## src/rtl/hit_collector_if.sv

```systemverilog
// hit_collector_if: candidate tags and checker results in, FIFO readout and drop accounting out.
interface hit_collector_if #(
   parameter int TAG_W = 48,
   parameter int DEPTH = 16
);
   logic                   in_valid;
   logic [TAG_W-1:0]       A_tag;
   logic [TAG_W-1:0]       B_tag;
   logic                   A_hit;
   logic                   B_hit;
   logic                   out_valid;
   logic                   out_ready;
   logic [TAG_W-1:0]       out_tag;
   logic                   out_port;
   logic [$clog2(DEPTH):0] pending;
   logic                   overflow;
   logic [15:0]            drop_count;
   logic                   clr_overflow;
   modport master (
      output in_valid, A_tag, B_tag, A_hit, B_hit, out_ready, clr_overflow,
      input  out_valid, out_tag, out_port, pending, overflow, drop_count
   );
   modport slave (
      input  in_valid, A_tag, B_tag, A_hit, B_hit, out_ready, clr_overflow,
      output out_valid, out_tag, out_port, pending, overflow, drop_count
   );
endinterface

```

## src/rtl/hit_collector.sv

```systemverilog
// hit_collector: aligns candidate tags with delayed checker hits and queues them in a FWFT FIFO
// with sticky overflow and a saturating drop counter.
module hit_collector #(
   parameter int TAG_W   = 48,
   parameter int LATENCY = 3,
   parameter int DEPTH   = 16
) (
   input logic clk,
   input logic rst,
   hit_collector_if.slave bus
);
   localparam int AW = $clog2(DEPTH);
   localparam int PW = AW + 1;
   localparam logic [PW-1:0] DEPTH_P = PW'(DEPTH);
   localparam logic [PW-1:0] TWO = PW'(2);
   logic [LATENCY-1:0] v;
   logic [TAG_W-1:0]   ta [LATENCY];
   logic [TAG_W-1:0]   tb [LATENCY];
   logic [TAG_W:0]     mem [DEPTH];
   logic [AW-1:0]      wr_ptr;
   logic [AW-1:0]      rd_ptr;
   logic [PW-1:0]      pending;
   logic [PW-1:0]      free;
   logic               overflow;
   logic [15:0]        drop_count;
   logic               pa;
   logic               pb;
   logic               wa;
   logic               wb;
   logic               pop;
   logic [1:0]         nw;
   logic [1:0]         nd;
   logic [16:0]        sum;
   always_ff @(posedge clk) begin
      ta[0] <= bus.A_tag;
      tb[0] <= bus.B_tag;
      for (int i = 1; i < LATENCY; i++) begin
         ta[i] <= ta[i-1];
         tb[i] <= tb[i-1];
      end
   end
   always_ff @(posedge clk) begin
      if (rst) begin
         v <= '0;
      end else begin
         v[0] <= bus.in_valid;
         for (int i = 1; i < LATENCY; i++) v[i] <= v[i-1];
      end
   end
   // Room is judged on pre-pop occupancy; A is served before B.
   always_comb begin
      pa  = v[LATENCY-1] & bus.A_hit;
      pb  = v[LATENCY-1] & bus.B_hit;
      free = DEPTH_P - pending;
      wa  = pa & (free != '0);
      wb  = pb & (pa ? (free >= TWO) : (free != '0));
      nw  = {1'b0, wa} + {1'b0, wb};
      nd  = {1'b0, pa & ~wa} + {1'b0, pb & ~wb};
      pop = (pending != '0) & bus.out_ready;
      sum = {1'b0, drop_count} + {15'd0, nd};
   end
   always_ff @(posedge clk) begin
      if (wa) mem[wr_ptr] <= {ta[LATENCY-1], 1'b0};
      if (wb) mem[wa ? wr_ptr + AW'(1) : wr_ptr] <= {tb[LATENCY-1], 1'b1};
   end
   always_ff @(posedge clk) begin
      if (rst) begin
         wr_ptr     <= '0;
         rd_ptr     <= '0;
         pending    <= '0;
         overflow   <= 1'b0;
         drop_count <= '0;
      end else begin
         wr_ptr  <= wr_ptr + AW'(nw);
         rd_ptr  <= rd_ptr + AW'(pop);
         pending <= pending + PW'(nw) - PW'(pop);
         if (nd != 2'd0) begin
            overflow   <= 1'b1;
            drop_count <= bus.clr_overflow ? {14'd0, nd} : (sum[16] ? 16'hFFFF : sum[15:0]);
         end else if (bus.clr_overflow) begin
            overflow   <= 1'b0;
            drop_count <= '0;
         end
      end
   end
   assign bus.out_valid  = pending != '0;
   assign bus.out_tag    = mem[rd_ptr][TAG_W:1];
   assign bus.out_port   = mem[rd_ptr][0];
   assign bus.pending    = pending;
   assign bus.overflow   = overflow;
   assign bus.drop_count = drop_count;
endmodule

```

## src/flat_wrapper.sv

```systemverilog
// flat-port wrapper written by rule: the top's interface ports become plain ports
module hit_collector_flat 
#(
   parameter int TAG_W   = 48,
   parameter int LATENCY = 3,
   parameter int DEPTH   = 16
)
  (clk, rst, bus_in_valid, bus_A_tag, bus_B_tag, bus_A_hit, bus_B_hit, bus_out_ready, bus_clr_overflow, bus_out_valid, bus_out_tag, bus_out_port, bus_pending, bus_overflow, bus_drop_count);
  hit_collector_if #(.TAG_W(TAG_W), .DEPTH(DEPTH)) bus_i ();
  input logic clk;
  input logic rst;
  input wire logic [$bits(bus_i.in_valid)-1:0] bus_in_valid;
  input wire logic [$bits(bus_i.A_tag)-1:0] bus_A_tag;
  input wire logic [$bits(bus_i.B_tag)-1:0] bus_B_tag;
  input wire logic [$bits(bus_i.A_hit)-1:0] bus_A_hit;
  input wire logic [$bits(bus_i.B_hit)-1:0] bus_B_hit;
  input wire logic [$bits(bus_i.out_ready)-1:0] bus_out_ready;
  input wire logic [$bits(bus_i.clr_overflow)-1:0] bus_clr_overflow;
  output wire logic [$bits(bus_i.out_valid)-1:0] bus_out_valid;
  output wire logic [$bits(bus_i.out_tag)-1:0] bus_out_tag;
  output wire logic [$bits(bus_i.out_port)-1:0] bus_out_port;
  output wire logic [$bits(bus_i.pending)-1:0] bus_pending;
  output wire logic [$bits(bus_i.overflow)-1:0] bus_overflow;
  output wire logic [$bits(bus_i.drop_count)-1:0] bus_drop_count;
  assign bus_i.in_valid = bus_in_valid;
  assign bus_i.A_tag = bus_A_tag;
  assign bus_i.B_tag = bus_B_tag;
  assign bus_i.A_hit = bus_A_hit;
  assign bus_i.B_hit = bus_B_hit;
  assign bus_i.out_ready = bus_out_ready;
  assign bus_i.clr_overflow = bus_clr_overflow;
  assign bus_out_valid = bus_i.out_valid;
  assign bus_out_tag = bus_i.out_tag;
  assign bus_out_port = bus_i.out_port;
  assign bus_pending = bus_i.pending;
  assign bus_overflow = bus_i.overflow;
  assign bus_drop_count = bus_i.drop_count;
  hit_collector #(.TAG_W(TAG_W), .LATENCY(LATENCY), .DEPTH(DEPTH)) u_core (.clk(clk), .rst(rst), .bus(bus_i));
endmodule
```

## config.mk

```make
export PLATFORM = asap7
export DESIGN_NAME = hit_collector_flat
export DESIGN_NICKNAME = d
export VERILOG_FILES = /design/src/rtl/hit_collector_if.sv /design/src/rtl/hit_collector.sv /design/src/flat_wrapper.sv
export SDC_FILE = /design/constraint.sdc
export NUM_CORES = 1
export LEC_CHECK = 0
export ABC_AREA = 1
export BUFFER_PORTS_ARGS = -buffer_cell BUFx2_ASAP7_75t_R
export CAP_MARGIN = 0
export CORE_UTILIZATION = 39
export CORNER = WC
export DETAILED_ROUTE_END_ITERATION = 8
export SLEW_MARGIN = 20
export SYNTH_ARGS = -nofsm -noshare
export SYNTH_HDL_FRONTEND = slang
export SYNTH_SLANG_ARGS = --single-unit
```

## constraint.sdc

```tcl
# times in ps, capacitances in fF
create_clock -name clk -period 780 [get_ports clk]
set_clock_uncertainty 15 [all_clocks]
set_input_delay 0 -clock clk [delete_from_list [all_inputs] [get_ports clk]]
set_output_delay 0 -clock clk [all_outputs]
set_load 2 [all_outputs]
```

==> impl_metrics.ini, run 1 <==
[status]
status = completed

[route]
dr_wl_m4_mm = 2.51
drc = 0
wl_m2_mm = 8.98
route.final.wire_length_mm = 23.1
first_pass_iters = 4
viasPerCell = 7.88
via_count = 60300
wl_per_cell_um = 3.02
wl_m3_mm = 11.2
postRouteAntennaNets = 0
first_iter_violations = 934

[min_path]
holdCritPathClass = in -> reg
min-delay-start = bus_out_ready

[yosys]
synth_top_area_share_pct = 40.0
syn_area_per_cell_um2 = 0.122
yosys.area.top_type = DFFHQNx1
yosysSeqAreaShare_pct = 40.0
synth_seq_cells = 1105
ys_warn_count = 3
synthCells = 6601
syn_area_um2 = 806
synth.net_count = 6708
synth.distinct_cells = 32
synthTopCellsByArea = DFFHQNx1 40%, NAND2x1 12%, AOI21x1 11%

[placement]
dp_slack_ps = 59.2
place_congestion = 0.568
dp_hpwl_mm = 13.0
dpl_cell_area_um2 = 806
portBuffers = 174

[pwr]
total_power_uw = 3720
switchingPower_uw = 1040
p_int_uw = 2670
switching_share_pct = 27.9
peakVddDrop_mv = 1.96
total_leakage_power_uw = 11.7
seqPwrFrac_pct = 39.5
pwr-share-clk_pct = 36.0
power_frac_comb_pct = 24.5
cellPowerDensity_mw_per_mm2 = 4130

[die]
row_count = 168
die-area_mm2 = 0.00225
initial_core_util_pct = 39.1
pin_count = 175
coreArea_mm2 = 0.00206
die-width_um = 47.5
die_y_um = 47.5

[critical_path]
path_common_cell = NAND2x1
crit_path_start = u_core.bus.pending[1]
required_ps = 876
critPathKind = reg -> reg
critPathLaunchType = register
slowest_stage = OR3x1
worstSetupEndpointType = register
path_max_fanout = 13
max_stage_delay_ps = 112
cp.arrival_ps = 833
path_cells = BUFx2 -> INVx2 -> AND3x1 -> NAND2x1 -> AO21x1 -> FAx1 -> INVx1 -> NOR2x1 -> NAND2x1 -> NOR2x1 -> NAND2x1 -> OR3x1 -> AO21x1 -> BUFx2 -> AOI21x1
r2r_start = u_core.bus.pending[1]

[timing]
setup_tns_ps = 0
worstMarginPinSlew_ps = 259
finalMaxSlewViolations = 0
timing.slew.headroom_pct = 19.1
fin_ws_ps = 43.0
hold_viol_final = 0
setup_viol = 0
grt_setup_unrepaired = no
min_period_over_period_pct = 94.5
fmax_mhz = 1360
timing.final.crit_period_ps = 737

[grt]
gr-total-overflow = 0
grt_max_degree = 89
grt_pass1_wl_mm = 33.3
grt_pass1_vias = 53600
grt_use_total_pct = 12.0

[clock_tree]
htree_levels = 3
cts_tree = done
cts.sinks = 1105
clk_latency_ps = 135
clk_pin_slew_ps = 21
root_buffer = BUFx16f
cts_resized = 0
cts_buffers = 69
cts.path.max_buffers = 3

[final_layout]
final_cell_area_um2 = 902
nets = 7292
layout-drive-gt1-share_pct = 22.6
area_growth_syn_to_layout_pct = 11.9
nFillCells = 10200
antenna_cells = 0

[job]
maxCapViolCount = 0
flip-flops by register name, summed over array words and instances, names as in the netlist:
register and flops:
u_core.bus.overflow 1, u_core.bus.drop_count 16, u_core.wr_ptr 4, u_core.bus.pending 5, u_core.mem 784, u_core.rd_ptr 4, u_core.v 3, u_core.tb 144
u_core.ta 144
cell usage in the layout, fill, tap and decap left out, drive strengths merged, types with 12 or more instances in the layout:
master  netlist  layout
INV         906     929
AO21        390     390
OR3         142     142
NOR2        280     280
XOR2         15      15
DFFHQN     1105    1105
AND2         64      64
AOI21       737     737
BUF         599    1212
AO32         49      49
OAI21       268     268
NAND3        12      12
OA21        293     293
AND3        377     377
NAND2      1154    1154
AOI22       192     192
worst paths after layout:
path,slack [ps],depth (start not counted),end
worst max-delay path,43,15,u_core.bus.drop_count[1]
worst max register to register,43,15,u_core.bus.drop_count[1]
worst min register to register,35,1,u_core.ta[0][112]
worst min-delay path,29,7,u_core.rd_ptr[0]
stage by stage:
stage | utilization, % | hold WS [ps] | cells
detailed placement | 39.1 | -5.93 | 6808
global route | 43.8 | 22.5 | 7660
finish | 43.8 | 29.4 | 7660
floorplan | - | -31.0 | 6601
CTS | 43.5 | 8.84 | 7636
global placement | 39.1 | -6.12 | 6808
cell usage after synthesis (all sizes together):
cell type and instances:
AND2 64, AND3 377, AND4 4, AND5 1, AO21 390, AO22 1
AO32 49, AOI21 737, AOI211 1, AOI22 192, BUF 599, DFFHQN 1105
FA 4, INV 906, NAND2 1154, NAND3 12, NOR2 280, NOR3 1
OA21 293, OAI21 268, OAI22 4, OR2 2, OR3 142, XOR2 15
power groups by stage:
| stage | sequential [µW] | clock, µW | combinational (µW) |
|---|---|---|---|
| 6_report | 1470 | 1340 | 912 |
| 5_1_grt | 1480 | 1390 | 953 |
| 4_1_cts | 1470 | 1350 | 896 |
| 3_5_place_dp | 1520 | 0 | 848 |
| 3_3_place_gp | 1520 | 0 | 848 |
| 2_1_floorplan | 1500 | 0 | 734 |
worst max-delay path: cells and delay by family, from the launching register on:
family                     cells  cell delay [ps]
and+or+nand+nor                7              304
buffers and inverters          4              134
AOI/OAI and AO/OA              3              116
DFF                            1               95
adders and majority gates      1               48
what timing repair did:
action,4_1_cts,5_1_grt
endpoints found under the hold margin,129,0
hold buffers,703,0
setup buffers,0,3
endpoints found under the setup margin,0,2
metal layers:
| metal | up-vias | global-route usage, % | share of wire (%) |
|---|---|---|---|
| M1 | 22300 | - | - |
| M2 | 34000 | 29.3 | 39 |
| M3 | 3750 | 24.8 | 48 |
| M4 | 325 | 2.71 | 11 |
| M5 | 0 | 1.57 | 1.8 |
| M6 | 0 | 0 | 0 |
| M7 | - | 0 | 0 |
kinds of logic (layout without fill, tap and decap cells):
| group | after synthesis | after routing | synth area share [%] |
|---|---|---|---|
| AOI/OAI and AO/OA | 1935 | 1935 | 26.8 |
| xor gates and xnor gates | 15 | 15 | 0.298 |
| adders and majority gates | 4 | 4 | 0.101 |
| buffers and inverters | 1505 | 2143 | 10.5 |
| DFF | 1105 | 1105 | 40.0 |
| and+or+nand+nor | 2037 | 2037 | 22.3 |
area by class of cell:
| cell class | instances | area, µm² | share of cell area, % |
|---|---|---|---|
| flip-flops and latches | 1105 | 322 | 35.7 |
| multi-input cells | 3991 | 399 | 44.2 |
| clock inverters | 25 | 2.95 | 0.327 |
| repair buffers | 1112 | 89.5 | 9.93 |
| inverters | 906 | 40.0 | 4.44 |
| well taps | 421 | 12.3 | 1.36 |
| clock buffers | 100 | 35.8 | 3.97 |
No activity file was read; power rests on OpenSTA's default activity.
==> run 2, diff against run 1 <==
GPL_ROUTABILITY_DRIVEN = 1   (was default)
REMOVE_ABC_BUFFERS = 1   (was default)
clock period = 930 ps   (was 780 ps; I/O delays follow)
==> impl_metrics.ini, run 2 (same netlist as run 1, synthesis figures left out) <==
[die]
coreArea_mm2 = 0.00206
die-area_mm2 = 0.00225
pin_count = 175
die_y_um = 47.5
die-width_um = 47.5
row_count = 168
initial_core_util_pct = 39.1

[final_layout]
final_cell_area_um2 = 900
layout-drive-gt1-share_pct = 22.3
top_regs = u_core.mem x784, u_core.ta x144, u_core.tb x144
top_register = u_core.mem
antenna_cells = 0
area_growth_syn_to_layout_pct = 11.7
final_cells = 7628
nets = 7257
largest_reg_flops = 784
mostFrequentLayoutCell = NAND2x1
postLayoutCoreUtil_pct = 43.7
final_cell_mix = 1151 x NAND2x1, 1101 x DFFHQNx1, 974 x BUFx2, 892 x INVx1, 737 x AOI21x1

[timing]
setup_tns_ps = 0
timing.final.crit_period_ps = 831
setup_viol = 0
worstMarginPinSlew_ps = 279
fmax_mhz = 1200
min_period_over_period_pct = 89.4
timing.slew.headroom_pct = 12.9
hold_viol_final = 0
finalMaxSlewViolations = 0
grt_setup_unrepaired = no

[clock_tree]
cts_resized = 0
clk_latency_ps = 136
cts_buffers = 70
cts_tree = done
root_buffer = BUFx16f
htree_levels = 3
cts_hold_buf = 706
cts.path.max_buffers = 3
clk_pin_slew_ps = 21
cts.sinks = 1105
cts_setup_buffers = 0

[placement]
dpl_cell_area_um2 = 803
dp_hpwl_mm = 12.6
place_congestion = 0.563
portBuffers = 174
dp.cells = 6778

[critical_path]
path_cells = BUFx6f -> BUFx6f -> AO21x1 -> AO21x1 -> AND3x1 -> NOR2x1 -> AO32x1 -> BUFx2
critPathKind = reg -> out
max_stage_delay_ps = 149
worstSetupEndpointType = output pin
slowest_stage = DFFHQNx3
required_ps = 915
cp.arrival_ps = 816
critPathLaunchType = register
reg2reg_slack_ps = 121
path_max_fanout = 71

[grt]
grt_use_total_pct = 11.9
m3_usage_pct = 24.7
m4_usage_pct = 2.59
grt_pass1_vias = 53600
gr-total-overflow = 0
grt_pass1_wl_mm = 33.0
grt_busiest_layer = M2
grt_max_degree = 85
grt_use_m2_pct = 28.8

[route]
drc = 0
wl_m3_mm = 11.2
route.final.wire_length_mm = 23.0
via_count = 60200
postRouteAntennaNets = 0
first_iter_violations = 871
dr_wl_m4_mm = 2.42
viasPerCell = 7.89
wl_m2_mm = 8.87
first_pass_iters = 6
wl_per_cell_um = 3.01

[pwr]
seqPwrFrac_pct = 38.9
switching_share_pct = 27.5
peakVddDrop_mv = 1.63
total_power_uw = 3180
power_frac_comb_pct = 23.7
p_int_uw = 2300
total_leakage_power_uw = 11.6
pwr-share-clk_pct = 37.4
cellPowerDensity_mw_per_mm2 = 3540
switchingPower_uw = 874

[status]
status = completed

[job]
maxCapViolCount = 0

[min_path]
holdCritPathClass = in -> reg
[run 2: cell types whose count changed in the layout (fill, tap and decap cells not counted), moves of 2 or more]
| cell | change |
|---|---|
| BUFx24 | +6 |
| BUFx16f | -6 |
| BUFx4f | +3 |
| BUFx2 | -20 |
| BUFx10 | -2 |
| INVx5 | -3 |
| BUFx12f | +3 |
| BUFx5 | +2 |
| CKINVDCx5p33 | +2 |
| BUFx6f | -15 |
| INVx8 | -3 |
[run 2: worst max-delay path, delay by kind of cell (launching register included)]
kind	cells	cell delay (ps)
and+or+nand+nor	2	60
AOI/OAI and AO/OA	3	146
buffers and inverters	3	262
DFF	1	149
[run 2: metal layers]
| metal | vias to the layer above | part of all wire [%] |
|---|---|---|
| M1 | 22200 | - |
| M6 | 4 | 0.013 |
| M3 | 3873 | 49 |
| M7 | - | 0.017 |
| M2 | 33700 | 39 |
| M4 | 375 | 11 |
| M5 | 8 | 2.0 |
[run 2: final timing paths]
kind / startpoint / to / cells after the start
setup / recovery: u_core.rd_ptr[0] / bus_out_tag[45] / 8
hold / removal: bus_out_ready / u_core.bus.pending[1] / 8
setup reg to reg: u_core.bus.pending[1] / u_core.bus.drop_count[15] / 18
hold reg to reg: u_core.tb[0][65] / u_core.tb[0][113] / 1
[run 2: stage by stage]
stage | hold slack [ps] | setup slack, ps
after floorplan | -31.0 | -3980
after global placement | -6.06 | 158
after detailed placement | -5.92 | 148
after CTS | 7.08 | 115
after global routing | 20.0 | 79.3
final | 28.4 | 98.7
[run 2: cell type report]
class	count	area, µm²
clock buffer	108	39.2
clock inverter	21	3.16
fill	10100	1160
inverter	906	40.0
multi-input combinational	3991	399
sequential	1105	322
tap	421	12.3
timing repair buffer	1076	84.2
[run 2: power by group through the flow]
stage,Combinational [µW],Clock [µW],Sequential (µW)
detailed placement,710,0,1270
global route,788,1230,1240
global placement,710,0,1270
floorplan,507,0,1300
CTS,752,1200,1240
finish,755,1190,1240
